**config.mk**
```make
export PLATFORM = ihp-sg13g2
export DESIGN_NAME = calc_sequencer
export DESIGN_NICKNAME = d
export VERILOG_FILES = /design/src/rtl/calc_pkg.sv /design/src/rtl/calc_sequencer.sv
export SDC_FILE = /design/constraint.sdc
export NUM_CORES = 1
export LEC_CHECK = 0
export CAP_MARGIN = 20
export CORE_MARGIN = 20
export CORE_UTILIZATION = 30
export DETAILED_ROUTE_END_ITERATION = 10
export DONT_BUFFER_PORTS = 1
export PLACE_DENSITY = 0.43
export SKIP_CTS_REPAIR_TIMING = 1
export SYNTH_ARGS = -nofsm -noshare
export SYNTH_HDL_FRONTEND = slang
export SYNTH_SLANG_ARGS = --single-unit
```
**constraint.sdc**
```tcl
create_clock -name clk -period 2.8 [get_ports clk]
set_input_delay 0.28 -clock clk [delete_from_list [all_inputs] [get_ports clk]]
set_output_delay 0.28 -clock clk [all_outputs]
set_load 0.005 [all_outputs]
```
**src/rtl/calc_pkg.sv**
```systemverilog
// calc_pkg: shared definitions for the calculator symbol sequencer.
//   - symbol codes arriving from the recogniser
//   - operator encodings expected by the combinational calculator
//   - sequencer state encoding
//   - small symbol classification helpers
package calc_pkg;

   localparam logic [3:0] SYM_ADD = 4'd10;
   localparam logic [3:0] SYM_SUB = 4'd11;
   localparam logic [3:0] SYM_MUL = 4'd12;
   localparam logic [3:0] SYM_EQ  = 4'd13;
   localparam logic [3:0] SYM_CLR = 4'd14;

   localparam logic [3:0] OPE_ADD = 4'd0;
   localparam logic [3:0] OPE_SUB = 4'd1;
   localparam logic [3:0] OPE_MUL = 4'd2;

   typedef enum logic [2:0] {
      S_A      = 3'd0,
      S_OP     = 3'd1,
      S_B      = 3'd2,
      S_EQ     = 3'd3,
      S_SETTLE = 3'd4,
      S_DONE   = 3'd5
   } state_t;

   function automatic logic is_digit_sym(input logic [3:0] code);
      return code <= 4'd9;
   endfunction

   function automatic logic is_oper_sym(input logic [3:0] code);
      return (code == SYM_ADD) || (code == SYM_SUB) || (code == SYM_MUL);
   endfunction

endpackage

```
**src/rtl/calc_sequencer.sv**
```systemverilog
// calc_sequencer: assembles first operand, operator and second operand from a
// stream of recognised symbols, holds them stable on the calculator inputs for
// SETTLE_CYCLES cycles after '=', then latches the calculator's tens/units
// result for the display with a one-cycle valid strobe.
//
// Ports:
//   clk, rst                  clock, synchronous active-high reset
//   sym_valid, sym_code       symbol stream (0-9 digit, 10 +, 11 -, 12 *,
//                             13 =, 14 clear, 15 illegal)
//   sym_ready                 symbol accepted this cycle when high with valid
//   index_fir_Num/sec_Num/ope operands and operator to the calculator
//   result_d, result_u        calculator tens/units result
//   disp_d, disp_u            latched result for display
//   disp_valid                one-cycle strobe when disp_d/disp_u update
//   underflow                 last subtraction had first < second
//   err                       sticky illegal/out-of-order symbol flag
module calc_sequencer
   import calc_pkg::*;
#(
   parameter int unsigned SETTLE_CYCLES = 1
) (
   input  logic       clk,
   input  logic       rst,
   input  logic       sym_valid,
   input  logic [3:0] sym_code,
   output logic       sym_ready,
   output logic [3:0] index_fir_Num,
   output logic [3:0] index_sec_Num,
   output logic [3:0] index_ope,
   input  logic [3:0] result_d,
   input  logic [3:0] result_u,
   output logic [3:0] disp_d,
   output logic [3:0] disp_u,
   output logic       disp_valid,
   output logic       underflow,
   output logic       err
);

   // Counter is loaded with SETTLE_CYCLES-1 so the sample happens on the
   // SETTLE_CYCLES-th cycle spent in S_SETTLE.
   localparam logic [3:0] SETTLE_LOAD = 4'(SETTLE_CYCLES - 1);

   state_t     state_reg, state_next;
   logic [3:0] cnt_reg, cnt_next;
   logic [3:0] fir_reg, fir_next;
   logic [3:0] sec_reg, sec_next;
   logic [3:0] ope_reg, ope_next;
   logic [3:0] disp_d_reg, disp_d_next;
   logic [3:0] disp_u_reg, disp_u_next;
   logic       disp_valid_reg, disp_valid_next;
   logic       underflow_reg, underflow_next;
   logic       err_reg, err_next;

   logic accept;
   logic is_digit;
   logic is_oper;

   assign sym_ready = (state_reg != S_SETTLE);
   assign accept    = sym_valid && sym_ready;
   assign is_digit  = is_digit_sym(sym_code);
   assign is_oper   = is_oper_sym(sym_code);

   always_comb begin
      state_next      = state_reg;
      cnt_next        = cnt_reg;
      fir_next        = fir_reg;
      sec_next        = sec_reg;
      ope_next        = ope_reg;
      disp_d_next     = disp_d_reg;
      disp_u_next     = disp_u_reg;
      underflow_next  = underflow_reg;
      err_next        = err_reg;
      disp_valid_next = 1'b0;

      if (state_reg == S_SETTLE) begin
         if (cnt_reg == 4'd0) begin
            disp_d_next     = result_d;
            disp_u_next     = result_u;
            // The calculator clamps a negative difference to 0; flag it here.
            underflow_next  = (ope_reg == OPE_SUB) && (fir_reg < sec_reg);
            disp_valid_next = 1'b1;
            state_next      = S_DONE;
         end else begin
            cnt_next = cnt_reg - 4'd1;
         end
      end else if (accept) begin
         if (sym_code == SYM_CLR) begin
            state_next     = S_A;
            fir_next       = 4'd0;
            sec_next       = 4'd0;
            ope_next       = OPE_ADD;
            disp_d_next    = 4'd0;
            disp_u_next    = 4'd0;
            underflow_next = 1'b0;
            err_next       = 1'b0;
         end else begin
            case (state_reg)
               S_A: begin
                  if (is_digit) begin
                     fir_next   = sym_code;
                     state_next = S_OP;
                  end else begin
                     err_next = 1'b1;
                  end
               end
               S_OP: begin
                  if (is_oper) begin
                     ope_next   = sym_code - SYM_ADD;
                     state_next = S_B;
                  end else if (is_digit) begin
                     fir_next = sym_code;
                  end else begin
                     err_next = 1'b1;
                  end
               end
               S_B: begin
                  if (is_digit) begin
                     sec_next   = sym_code;
                     state_next = S_EQ;
                  end else begin
                     err_next = 1'b1;
                  end
               end
               S_EQ: begin
                  if (sym_code == SYM_EQ) begin
                     cnt_next   = SETTLE_LOAD;
                     state_next = S_SETTLE;
                  end else if (is_digit) begin
                     sec_next = sym_code;
                  end else if (is_oper) begin
                     ope_next   = sym_code - SYM_ADD;
                     state_next = S_B;
                  end else begin
                     err_next = 1'b1;
                  end
               end
               S_DONE: begin
                  if (is_digit) begin
                     // New calculation; display stays until the next '='.
                     fir_next   = sym_code;
                     sec_next   = 4'd0;
                     state_next = S_OP;
                  end else if (sym_code == SYM_EQ) begin
                     cnt_next   = SETTLE_LOAD;
                     state_next = S_SETTLE;
                  end else begin
                     err_next = 1'b1;
                  end
               end
               default: state_next = S_A;
            endcase
         end
      end
   end

   always_ff @(posedge clk) begin
      if (rst) begin
         state_reg      <= S_A;
         cnt_reg        <= 4'd0;
         fir_reg        <= 4'd0;
         sec_reg        <= 4'd0;
         ope_reg        <= 4'd0;
         disp_d_reg     <= 4'd0;
         disp_u_reg     <= 4'd0;
         disp_valid_reg <= 1'b0;
         underflow_reg  <= 1'b0;
         err_reg        <= 1'b0;
      end else begin
         state_reg      <= state_next;
         cnt_reg        <= cnt_next;
         fir_reg        <= fir_next;
         sec_reg        <= sec_next;
         ope_reg        <= ope_next;
         disp_d_reg     <= disp_d_next;
         disp_u_reg     <= disp_u_next;
         disp_valid_reg <= disp_valid_next;
         underflow_reg  <= underflow_next;
         err_reg        <= err_next;
      end
   end

   assign index_fir_Num = fir_reg;
   assign index_sec_Num = sec_reg;
   assign index_ope     = ope_reg;
   assign disp_d        = disp_d_reg;
   assign disp_u        = disp_u_reg;
   assign disp_valid    = disp_valid_reg;
   assign underflow     = underflow_reg;
   assign err           = err_reg;

endmodule
```
==> Word-level counts from Yosys, hierarchy flattened <==
Cells that the tools add are included.
{ "op_classes": {"addsub": 2, "n_lt_le_gt_ge": 2, "n_eq_ne": 27, "n_mux": 53, "bitwise_logic": 1, "reduce_logical": 23} }
{ "ops": {"columns": ["operator", "count"], "rows": [
  ["$mux W4", 23],
  ["$mux W3", 11],
  ["$ne A3 B3 Y1 const B", 9],
  ["$pmux W4 S2", 3],
  ["$eq A4 B4 Y1 const B", 5],
  ["$pmux W3 S5", 1],
  ["$reduce_and A5 Y1", 3],
  ["$mux W1", 13],
  ["$pmux W4 S3", 1],
  ["$ne A5 B5 Y1 const B", 2],
  ["$reduce_and A9 Y1", 1],
  ["$reduce_bool A3 Y1", 3],
  ["$ne A4 B4 Y1 const B", 2],
  ["$eq A3 B2 Y1 const B", 2],
  ["$eq A3 B3 Y1 const B", 2],
  ["$reduce_and A6 Y1", 1],
  ["$reduce_or A2 Y1", 3],
  ["$reduce_bool A5 Y1", 1],
  ["$eq A4 B1 Y1 const B", 1],
  ["$le A4 B4 Y1 const B", 1],
  ["$logic_not A4 Y1", 1],
  ["$lt A4 B4 Y1", 1],
  ["$ne A2 B2 Y1 const B", 2],
  ["$pmux W1 S4", 1],
  ["12 further kinds", 15]
]} }
{ "word_totals": {"regBits": 30, "input_bits": 15, "output_inout_bits": 24} }

==> Longest topological paths before layout <==
Gate-level depths: netlist (run 1).
{ "depth": {"depth_word": 10, "mapped_depth": 7, "mapped_depth_nobuf": 6} }

==> Worst setup path after synthesis (run 1) <==
Ideal clock, no wire load.
{ "synth_timing": {"path_type": "in2reg", "from": "in sym_code[3]", "to": "reg sec_reg[2] (netlist: index_sec_Num[2])", "arrival_ns": 1.005, "required_ns": 2.678, "slack_ns": 1.673, "path_stages": 6, "path_cell_list": "buf_8 > nand2_2 > nor3_2 > a221oi_1 > nor3_2 > mux2_1"} }
{ "synth_between": {"elab_chain_len": 5} }
{ "synth_rtl": {"columns": ["item", "line_no", "rtl"], "rows": [
  ["start: declaration", "calc_sequencer.sv:25", "input logic [3:0] sym_code,"],
  ["$le A4 B4 Y1", "calc_pkg.sv:28", "return code <= 4'd9;"],
  ["$mux W4 (2 in series)", null, null],
  ["$pmux W4 S3", null, null],
  ["$mux W4", "calc_sequencer.sv:87", "if (sym_code == SYM_CLR) begin"],
  ["end signal: assignment", "calc_sequencer.sv:172", "sec_reg <= sec_next;"],
  ["end: declaration", "calc_sequencer.sv:46", "logic [3:0] sec_reg, sec_next;"]
]} }
Parallel ways exist; a longest one is shown, timed or not. The select of a mux whose other input is x is not followed.
A chain may end at the register's enable or synchronous reset.

==> Worst setup path after layout (run 1) <==
{ "layout_timing": {"from": "reg state_reg[1]", "to": "out sym_ready"} }
{ "layout_between": {"elab_chain_len": 1} }
{ "layout_rtl": {"columns": ["item", "line_no", "rtl"], "rows": [
  ["start: declaration", "calc_sequencer.sv:43", "state_t state_reg, state_next;"],
  ["start signal: assignment", "calc_sequencer.sv:169", "state_reg <= state_next;"],
  ["$ne A3 B3 Y1", "calc_sequencer.sv:58", "assign sym_ready = (state_reg != S_SETTLE);"],
  ["end: declaration", "calc_sequencer.sv:26", "output logic sym_ready,"]
]} }
Every way passes these cells.

==> PnR_summary.wiki, run 1 <==
{| class="wikitable"
! Metric !! Value
|-
| Detail Route Metal3 WL || between 3000 and 4000 um
|-
| Max cap viols || 0
|-
| Count of distinct cell types in the synthesized netlist || 32
|-
| Portion of total power attributed to combinational logic || 0.127
|-
| Fraction of layout instances using a drive strength above 1 || 0.0785
|-
| Clock period minus final worst setup slack || 1.35 ns
|-
| Clock transition at path regs || ~0.040 ns
|-
| Mean cell area of the mapped netlist || 15.6 sq um
|-
| Die span in x || 144 um
|-
| Category of cells accounting for the largest share of critical-path delay || simple AND/OR/NAND/NOR gates
|-
| Routed Antenna Nets || 0
|-
| Setup Crit Path Kind || register to primary output
|-
| Max-fanout violation count || 0
|-
| Die area || 20600 sq um
|-
| Post-Synthesis Cells || 206
|-
| Antenna violations before repair || 0
|-
| Max-slew headroom at the worst pin || 0.893
|-
| Core region area || 10100 sq um
|-
| Number of synthesized register bits || 30
|-
| Portion of total power attributed to the clock network || 0.235
|-
| Routed length on Metal4 || 13 um
|-
| TritonCTS Buffers || 9
|-
| WP data arrival || 1.07 ns
|-
| Finish-stage setup viols || 0
|-
| PnR Total Power || 966 uW
|-
| Critical path, cell by cell || buf_1 > nand2b_2 > nor2_1 > inv_1
|-
| Measured slew at the worst slew-check pin || roughly 0.27 ns
|-
| Worst Hold Depth || 1
|-
| Final setup margin || between 1 and 1.5 ns
|-
| Antenna fix cells || 0
|-
| Number of ports placed on the die boundary || 39
|-
| Worst clock skew on the final layout || 0.00586 ns
|-
| Fraction of power spent switching nets || 0.202
|-
| Largest voltage drop on the vdd net || 3.12 mV
|-
| GRT Util Overall || 0.0470
|-
| Clock root buffer || sg13g2_buf_4
|-
| Setup repair after global routing missed its margin || false
|-
| Layout overhead on the synthesized area || 8.86%
|-
| Area of the mapped netlist || between 3000 and 4000 sq um
|-
| Metal2 routed wirelength after detailed routing || 3280 um
|-
| Share of the clock period used by the worst path || 0.482
|-
| Tapcell count || 0
|-
| Maximum clock rate || roughly 0.74 GHz
|-
| TritonRoute pass-1 iters || 4
|-
| Count of synthesis-stage warnings from yosys || 1
|-
| Wire length after detailed routing || 6670 um
|-
| Number of hold violations in the final report || 0
|-
| Power density cells || 276 nW/um^2
|-
| Die H || about 140 um
|-
| Cell area after layout || 3500 sq um
|-
| Hold worst-path end || state_reg[2]
|-
| Slowest stage delay, CP || 0.21 ns
|-
| Hold Slack || between 0.1 and 0.15 ns
|-
| Routed wire length per instance || roughly 28 um
|-
| Sinks on the clock net || 30
|-
| Critical R2R Launch || state_reg[2]
|-
| Placed inst area || 3360 sq um
|-
| Reported net switching power || 195 uW
|-
| Clock tree from TritonCTS || done
|-
| Post-placement worst setup slack || ~1.5 ns
|-
| Row count || 26
|-
| Result of the run || completed
|-
| Layout net count || approximately 260
|-
| WP buf/inv || 2
|-
| Critical path fanouts, max || 8
|-
| Clock latency on the worst-skew pair || 0.22 ns
|-
| Endpoint type of the worst setup path || primary output
|-
| Vias || 1442
|-
| Pin count of the biggest net entering global routing || 31
|-
| Wire length of the first global-routing pass || 10200 um
|-
| Worst Reg2Reg Path Length in Cells || 7
|-
| Hpwl dp || 5140 um
|-
| Worst hold-check path type || primary input to register
|-
| Number of levels the H-tree was split into || 3
|-
| Count of buffers from port buffering || 0
|-
| Initial standard-cell utilization of the core || 0.317
|-
| Highest signal layer in the routed design || Metal4
|-
| Worst Min Path Start || rst
|-
| Leakage Power || 0.422 uW
|-
| Drc violations || 0
|-
| Cell internal pwr || 771 uW
|-
| Per-cell via count in the routed design || slightly below 6
|-
| Share of synthesized area occupied by flip-flops and latches || 0.457
|-
| Max-slew violation count || 0
|-
| Capture instance of the worst register-to-register path || underflow
|-
| CP startpoint kind || register
|-
| WP data required || roughly 2.5 ns
|-
| Cell with the largest stage delay on the worst path || sg13g2_nand2b_2
|-
| Number of violations reported at the end of detailed-routing iteration 0 || 57
|-
| Number of buffers on the longest clock path || 2
|-
| Sequential share of power || 0.638
|-
| Final GP Congestion || 0.494
|-
| Global route total overflow || 0
|-
| Worst-case register-to-register setup slack || 1.48 ns
|-
| Total negative setup slack || 0 ns
|-
| Via count of the first global-routing pass || between 1500 and 2000
|}
-- power by group through the flow --
stage               combinational (uW)  sequential, uW  clock [uW]
global route                       136             618         260
global placement                   125             624           0
floorplan                          110             617           0
CTS                                123             617         241
finish                             123             617         227
detailed placement                 122             624           0
-- through the flow --
step	utilization	instances
floorplan	-	235
global placement	0.331	231
detailed placement	0.331	231
CTS	0.345	242
global route	0.345	242
finish	0.345	242
-- worst max-delay path by stage --
stage	end	startpoint	depth (start not counted)
after floorplan	index_sec_Num[2]	sym_code[3]	6
after global placement	underflow	state_reg[2]	7
after detailed placement	underflow	state_reg[2]	7
after CTS	sym_ready	state_reg[1]	4
after global routing	sym_ready	state_reg[1]	4
final	sym_ready	state_reg[1]	4
-- synth_stat cells (all sizes together) --
cell / n / area, sq um
o21ai: 15 / 136
and2: 10 / 90.7
a221oi: 5 / 72.6
nand4: 3 / 32.7
a21o: 1 / 12.7
or2: 2 / 18.1
a22oi: 6 / 65.1
nor3: 9 / 111
nor2b: 11 / 103
nor4: 2 / 21.8
nand2: 18 / 134
nand3b: 2 / 25.4
a21oi: 16 / 161
nor2: 17 / 123
nand2b: 7 / 68.9
buf: 10 / 111
inv: 14 / 76.2
or4: 2 / 29.0
and3: 1 / 12.7
and4: 1 / 14.5
dfrbpq: 30 / 1470
mux2: 12 / 218
nand3: 11 / 99.8
tiehi: 1 / 7.26
-- cell families (layout without fill, tap and decap cells) --
family | Yosys count | count (layout) | share of synthesized area
muxes | 12 | 12 | 0.0677
and+or+nand+nor | 96 | 96 | 0.275
other | 1 | 30 | 0.00226
buffers and inverters | 24 | 31 | 0.0581
DFF | 30 | 30 | 0.457
AOI/OAI and AO/OA | 43 | 43 | 0.139
-- final cells by class --
cell class,instances,area [sq um]
flip-flops and latches,30,1470
clock inverters,2,10.9
multi-input cells,151,1550
tie cells,30,218
repair buffers,6,43.5
inverters,14,76.2
clock buffers,9,131
fillers,684,6640
-- cell usage in the layout (no fill, tap or decap), types with 10 or more instances in the layout --
cell type | synthesis | final
sg13g2_a21oi_1 | 13 | 13
sg13g2_and2_1 | 10 | 10
sg13g2_dfrbpq_1 | 30 | 30
sg13g2_inv_1 | 14 | 16
sg13g2_mux2_1 | 12 | 12
sg13g2_nand2_1 | 17 | 17
sg13g2_nand3_1 | 11 | 11
sg13g2_nor2_1 | 17 | 17
sg13g2_nor2b_1 | 10 | 10
sg13g2_o21ai_1 | 15 | 15
sg13g2_tiehi | 1 | 30
-- routing by layer --
metal / vias up / GRT usage
Metal5: - / 0
Metal2: 655 / 0.109
Metal3: 6 / 0.0823
Metal4: 0 / 0
Metal1: 781 / -
-- worst register-to-register path, delay by kind of cell (launching register included) --
family | cells | stage delay [ns]
buf+inv | 2 | 0.34
compound gates | 3 | 0.30
flops | 1 | 0.21
simple gates | 2 | 0.33
No activity file was read; power rests on OpenSTA's default activity.
==> run 2, diff against run 1 <==
- ABC_AREA: default -> 1
- PLACE_DENSITY: 0.43 -> 0.45
- clock period: 2.8 -> 1.2 ns (I/O delays scaled with it)
==> PnR_summary.wiki, run 2 <==
{| class="wikitable"
! Metric !! Value
|-
| Drc violations || 0 (unchanged)
|-
| GRT Util Overall || 0.0487 (+0.00170)
|-
| Cell area after layout || 3750 sq um (+7.2%)
|-
| Number of buffers on the longest clock path || 2 (unchanged)
|-
| Antenna fix cells || 0 (unchanged)
|-
| Die H || 143 um (about the same)
|-
| Portion of total power attributed to combinational logic || 0.152 (+0.025)
|-
| Core region area || 10100 sq um (unchanged)
|-
| Hpwl dp || 5440 um (+5.8%)
|-
| Leakage Power || 0.406 uW (-3.8%)
|-
| TritonRoute pass-1 iters || 4 (unchanged)
|-
| Die span in x || 143 um (about the same)
|-
| Tapcell count || 0 (unchanged)
|-
| Final setup margin || 0.0926 ns (-1.36 ns)
|-
| Initial standard-cell utilization of the core || 0.316 (-0.000537)
|-
| Count of distinct cell types in the synthesized netlist || 23 (-28%)
|-
| Finish-stage setup viols || 0 (unchanged)
|-
| Routed Antenna Nets || 0 (unchanged)
|-
| Critical R2R Launch || state_reg[1]
|-
| Global route total overflow || 0 (unchanged)
|-
| Sinks on the clock net || 30 (unchanged)
|-
| Power density cells || 646 nW/um^2 (+130%)
|-
| Row count || 26 (unchanged)
|-
| Number of ports placed on the die boundary || 39 (unchanged)
|-
| Top cell types by occurrence after synthesis || sg13g2_nor2_1 (47), sg13g2_nand2_1 (38), sg13g2_dfrbpq_1 (30), sg13g2_inv_1 (28), sg13g2_a21oi_1 (21)
|-
| Wire length of the first global-routing pass || 10500 um (+3.1%)
|-
| WP data arrival || 1.21 ns (+0.14 ns)
|-
| Mean cell area of the mapped netlist || 13.4 sq um (-14%)
|-
| Post-Layout Cell Count || 304 (+26%)
|-
| Top flip-flop cell by instance count after synthesis || sg13g2_dfrbpq_1
|-
| Cell count after placement || 286 (+24%)
|-
| Clock latency on the worst-skew pair || 0.23 ns (about the same)
|-
| Placed inst area || 3530 sq um (+5.1%)
|-
| Worst hold-check path type || primary input to register
|-
| Antenna violations before repair || 0 (unchanged)
|-
| Number of hold violations in the final report || 18 (+18)
|-
| Per-cell via count in the routed design || 5.18 (-13%)
|-
| Sequential share of power || 0.627 (-0.011)
|-
| Largest voltage drop on the vdd net || 4.15 mV (+33%)
|-
| Setup Crit Path Kind || register to register
|-
| Reported net switching power || 533 uW (+170%)
|-
| Area fraction of the dominant cell type after synthesis || 0.458 (+0.000765)
|-
| Wire length after detailed routing || 6860 um (+2.8%)
|-
| Number of synthesized register bits || 30 (unchanged)
|-
| Layout net count || 319 (+24%)
|-
| Hold Slack || -0.0507 ns (-0.161 ns)
|-
| Fraction of power spent switching nets || 0.220 (+0.0181)
|-
| Endpoint type of the worst setup path || register
|-
| Clock period minus final worst setup slack || 1.11 ns
|-
| Share of the clock period used by the worst path || 0.923
|-
| Clock tree from TritonCTS || done
|-
| Count leader, synth || sg13g2_nor2_1
|-
| Setup repair after global routing missed its margin || true
|-
| Worst clock skew on the final layout || 0.00881 ns (+0.00296 ns)
|-
| Number of levels the H-tree was split into || 3 (unchanged)
|-
| Routed wire length per instance || 22.6 um (-18%)
|-
| Number of violations reported at the end of detailed-routing iteration 0 || 50 (-12%)
|-
| Share of synthesized area occupied by flip-flops and latches || 0.458 (+0.000765)
|-
| Critical path fanouts, max || 6 (-2)
|-
| Worst Reg2Reg Path Length in Cells || 10 (+3)
|-
| TritonCTS Buffers || 9 (unchanged)
|-
| Largest area contributor in the netlist || sg13g2_dfrbpq_1
|-
| Area of the mapped netlist || 3210 sq um (-0.17%)
|-
| Fraction of layout instances using a drive strength above 1 || 0.112 (+0.0333)
|-
| Most common cell after layout, fill and taps aside || sg13g2_nor2_1
|-
| Post-placement worst setup slack || 0.0178 ns (-1.48 ns)
|-
| Via count of the first global-routing pass || 1634 (+8.9%)
|-
| Final GP Congestion || 0.489 (-1.1%)
|-
| Worst Min Path Start || rst
|-
| Count of buffers from port buffering || 0 (unchanged)
|-
| Measured slew at the worst slew-check pin || 0.217 ns (-0.0509 ns)
|-
| Pin count of the biggest net entering global routing || 21 (-32%)
|-
| Clock transition at path regs || 0.04 ns (about the same)
|-
| Critical Path Start || state_reg[1]
|-
| Clock root buffer || sg13g2_buf_4
|-
| Count of synthesis-stage warnings from yosys || 1 (unchanged)
|-
| Most frequent cells in the layout || sg13g2_nor2_1 (46), sg13g2_nand2_1 (37), sg13g2_inv_1 (30), sg13g2_dfrbpq_1 (30), sg13g2_tiehi (30)
|-
| Vias || 1576 (+9.3%)
|-
| Max-slew headroom at the worst pin || 0.913 (+0.0203)
|-
| Maximum clock rate || 0.903 GHz
|-
| Max cap viols || 0 (unchanged)
|-
| Result of the run || finished with violations
|-
| Top post-synthesis cells by area || sg13g2_dfrbpq_1 (46%), sg13g2_nor2_1 (11%), sg13g2_nand2_1 (8.6%)
|-
| Die area || 20600 sq um (-0.13%)
|-
| WP data required || 1.31 ns (-1.21 ns)
|-
| CP startpoint kind || register
|-
| Post-Synthesis Cells || 240 (+17%)
|-
| Max-fanout violation count || 0 (unchanged)
|-
| Cell internal pwr || 1890 uW (+150%)
|-
| Worst Hold Depth || 1 (unchanged)
|-
| Violated checks || hold timing
|-
| Layout overhead on the synthesized area || 16.8%
|-
| Max-slew violation count || 0 (unchanged)
|-
| Portion of total power attributed to the clock network || 0.221 (-0.014)
|}
run 2: cell count changes after synthesis, moves of 8 or more:
cell	previous run	this run
sg13g2_a21oi_1	13	21
sg13g2_nand2_1	17	38
sg13g2_and2_1	10	2
sg13g2_mux2_1	12	0
sg13g2_nor3_1	5	13
sg13g2_inv_1	14	28
sg13g2_nor2_1	17	47
run 2: area by class of cell:
| class | instances | area, sq um |
|---|---|---|
| Clock buffer | 9 | 131 |
| Timing Repair Buffer | 30 | 229 |
| Clock inverter | 2 | 10.9 |
| Multi-Input combinational cell | 173 | 1520 |
| Fill cell | 687 | 6390 |
| Sequential cell | 30 | 1470 |
| Inverter | 30 | 171 |
| Tie cell | 30 | 218 |
run 2: logic make-up after synthesis:
logic type,count (synthesis),synth area share
buffers and inverters,36,0.0712
other,1,0.00226
DFF,30,0.458
and+or+nand+nor,137,0.363
AOI/OAI and AO/OA,36,0.106
run 2: worst max-delay path: stages, from the launching register on:
cell and delay [ns]:
sg13g2_dfrbpq_1 0.23, sg13g2_nor3_2 0.12, sg13g2_buf_2 0.12, sg13g2_nor2_1 0.05, sg13g2_inv_1 0.03, sg13g2_nand2_1 0.05, sg13g2_nor2b_1 0.10, sg13g2_nand2_2 0.12
sg13g2_nand2_1 0.05, sg13g2_nand2_1 0.05, sg13g2_nor2_1 0.06
run 2: metrics by stage:
| stage | setup TNS (ns) | power (uW) | utilization |
|---|---|---|---|
| detailed placement | 0 | 1890 | 0.348 |
| floorplan | 0 | 1780 | - |
| CTS | -0.00410 | 2440 | 0.362 |
| global route | -0.0692 | 2560 | 0.370 |
| global placement | 0 | 1890 | 0.348 |
| finish | 0 | 2420 | 0.370 |
run 2: power by group through the flow:
stage	logic [uW]	clock network (uW)	registers [uW]
after floorplan	265	0	1520
after global placement	352	0	1540
after detailed placement	350	0	1540
after CTS	352	564	1520
after global routing	417	611	1530
final	369	536	1520
run 2: final timing paths:
kind / end / slack [ns]
worst min register to register: cnt_reg[2] / 0.31
worst max register to register: state_reg[0] / 0.09
worst max-delay path: state_reg[0] / 0.09
worst min-delay path: disp_valid / -0.05
run 2: layer usage:
layer	routed length [um]	track usage	vias to the layer above
Metal1	-	-	899
Metal3	3300	0.0839	9
Metal2	3520	0.114	668
Metal4	38	0	0
Metal5	0	0	-
==> run 3, diff against run 2 <==
- PLACE_DENSITY: 0.45 -> 0.43
- clock period: 1.2 -> 1.3 ns (I/O delays scaled with it)
==> PnR_summary.wiki, run 3 (same netlist as run 2, synthesis figures left out) <==
{| class="wikitable"
! Metric !! Value
|-
| Maximum clock rate || 0.858 GHz (-5.0%)
|-
| Sinks on the clock net || 30 (unchanged)
|-
| Slowest stage delay, CP || 0.25 ns (+0.02 ns)
|-
| Reported net switching power || 493 uW (-7.6%)
|-
| Finish-stage setup viols || 0 (unchanged)
|-
| GRT Util Overall || 0.0496 (+0.000850)
|-
| Fillcell total || 689 (+0.29%)
|-
| Die span in x || 143 um (unchanged)
|-
| Wire length of the first global-routing pass || 10800 um (+2.4%)
|-
| Worst clock skew on the final layout || 0.00914 ns (+0.000324 ns)
|-
| Power density cells || 611 nW/um^2 (-5.5%)
|-
| GR Layer Usage Metal4 || 0 (unchanged)
|-
| Cell internal pwr || 1740 uW (-8.1%)
|-
| Hold Slack || -0.0370 ns (+0.0137 ns)
|-
| Antenna violations before repair || 0 (unchanged)
|-
| Setup Crit Path Kind || register to register
|-
| Max cap viols || 0 (unchanged)
|-
| Number of violations reported at the end of detailed-routing iteration 0 || 59 (+18%)
|-
| Die H || 143 um (unchanged)
|-
| Per-cell via count in the routed design || 5.46 (+5.3%)
|-
| Hpwl dp || 5400 um (-0.71%)
|-
| TritonCTS Buffers || 9 (unchanged)
|-
| Wire length after detailed routing || 6900 um (+0.66%)
|-
| Layout net count || 306 (-4.1%)
|-
| Initial standard-cell utilization of the core || 0.316 (unchanged)
|-
| Most frequent cells in the layout || sg13g2_nor2_1 (47), sg13g2_nand2_1 (37), sg13g2_dfrbpq_1 (30), sg13g2_tiehi (30), sg13g2_inv_1 (29)
|-
| Number of levels the H-tree was split into || 3 (unchanged)
|-
| Worst hold-check path type || primary input to register
|-
| CP startpoint kind || register
|-
| Measured slew at the worst slew-check pin || 0.198 ns (-0.0196 ns)
|-
| Drc violations || 0 (unchanged)
|-
| Largest voltage drop on the vdd net || 2.30 mV (-44%)
|-
| Metal3 usage in global routing || 0.0850 (+0.00105)
|-
| Result of the run || finished with violations
|-
| Final GP Congestion || 0.500 (+2.4%)
|-
| Critical path fanouts, max || 7 (+1)
|-
| Most common cell after layout, fill and taps aside || sg13g2_nor2_1
|-
| Max-fanout violation count || 0 (unchanged)
|-
| Share of the clock period used by the worst path || 0.896 (-0.0264)
|-
| PnR Total Power || 2230 uW (-8.0%)
|-
| Critical path, cell by cell || inv_2 > nor3_2 > buf_8 > inv_2 > o21ai_1 > nand2_2 > inv_4 > buf_1 > nor2_1 > nor3_2
|-
| Clock transition at path regs || 0.05 ns (about the same)
|-
| Leakage Power || 0.411 uW (+1.4%)
|-
| Via count of the first global-routing pass || 1650 (+0.98%)
|-
| Cell with the largest stage delay on the worst path || sg13g2_dfrbpq_1
|-
| Clock tree from TritonCTS || done
|-
| Metal2 track utilization from global routing || 0.117 (+0.00253)
|-
| Sequential share of power || 0.630 (+0.003)
|-
| Layout overhead on the synthesized area || 13.8%
|-
| WP data required || 1.39 ns (+0.08 ns)
|-
| Clock period minus final worst setup slack || 1.17 ns (+0.0579 ns)
|-
| Pin count of the biggest net entering global routing || 21 (unchanged)
|-
| Setup repair after global routing missed its margin || false
|-
| Portion of total power attributed to combinational logic || 0.145 (-0.007)
|-
| Fraction of layout instances using a drive strength above 1 || 0.103 (-0.00875)
|-
| Number of hold violations in the final report || 18 (unchanged)
|-
| Max-slew violation count || 0 (unchanged)
|-
| Max-slew headroom at the worst pin || 0.921 (+0.00781)
|-
| Die area || 20600 sq um (unchanged)
|-
| Count of buffers from port buffering || 0 (unchanged)
|-
| Core region area || 10100 sq um (unchanged)
|-
| TritonRoute pass-1 iters || 4 (unchanged)
|-
| Clock root buffer || sg13g2_buf_4
|-
| Global route total overflow || 0 (unchanged)
|-
| Antenna fix cells || 0 (unchanged)
|-
| Row count || 26 (unchanged)
|-
| Routed wire length per instance || 23.7 um (+5.2%)
|-
| Endpoint type of the worst setup path || register
|-
| Number of ports placed on the die boundary || 39 (unchanged)
|-
| Fraction of power spent switching nets || 0.221 (+0.000913)
|-
| Global route hottest layer || Metal2
|-
| Number of buffers on the longest clock path || 2 (unchanged)
|-
| Vias || 1589 (+0.82%)
|-
| Portion of total power attributed to the clock network || 0.225 (+0.004)
|-
| Violated checks || hold timing
|-
| Routed Antenna Nets || 0 (unchanged)
|-
| Tapcell count || 0 (unchanged)
|-
| Clock latency on the worst-skew pair || 0.22 ns (about the same)
|-
| WP data arrival || 1.26 ns (+0.05 ns)
|}
-- run 3: routing by layer --
metal   share of wire  wire length (um)  vias up
Metal1              -                 -      877
Metal2           0.50              3470      700
Metal3           0.48              3330       10
Metal4          0.013                93        2
Metal5         0.0022                15        -
-- run 3: path summary, 6_finish.rpt --
path	startpoint	end	slack, ns	cells after the start
min	rst	err	-0.04	1
max	state_reg[2]	disp_u[1]	0.13	10
min reg2reg	cnt_reg[2]	cnt_reg[2]	0.31	2
max reg2reg	state_reg[2]	disp_u[1]	0.13	10
-- run 3: layout make-up --
class | count | area [sq um] | share of cell area
multi-input combinational | 173 | 1510 | 0.413
sequential | 30 | 1470 | 0.402
tie | 30 | 218 | 0.0596
inverter | 30 | 172 | 0.0472
timing repair buffer | 17 | 145 | 0.0397
clock buffer | 9 | 131 | 0.0357
clock inverter | 2 | 10.9 | 0.00298
-- run 3: worst max-delay path: cells and delay by family, from the launching register on --
kind,cells,cell delay (ns)
buf+inv,5,0.39
simple gates,4,0.34
flops,1,0.25
compound gates,1,0.06
-- run 3: power groups by stage --
| stage | Clock [uW] | Sequential [uW] | Combinational (uW) |
|---|---|---|---|
| floorplan | 0 | 1400 | 245 |
| global placement | 0 | 1420 | 314 |
| detailed placement | 0 | 1420 | 311 |
| CTS | 535 | 1410 | 313 |
| global route | 574 | 1410 | 369 |
| finish | 502 | 1410 | 324 |
-- run 3: metrics by stage --
stage          instance area [sq um]  instances  worst slack, ns   util  setup TNS (ns)
2_1_floorplan                   3420        269            0.249      -               0
3_3_place_gp                    3480        279           0.0875  0.343               0
3_5_place_dp                    3480        279           0.0333  0.343               0
4_1_cts                         3620        290         -0.00132  0.357        -0.00132
5_1_grt                         3650        291          0.00888  0.360               0
6_report                        3650        291            0.135  0.360               0
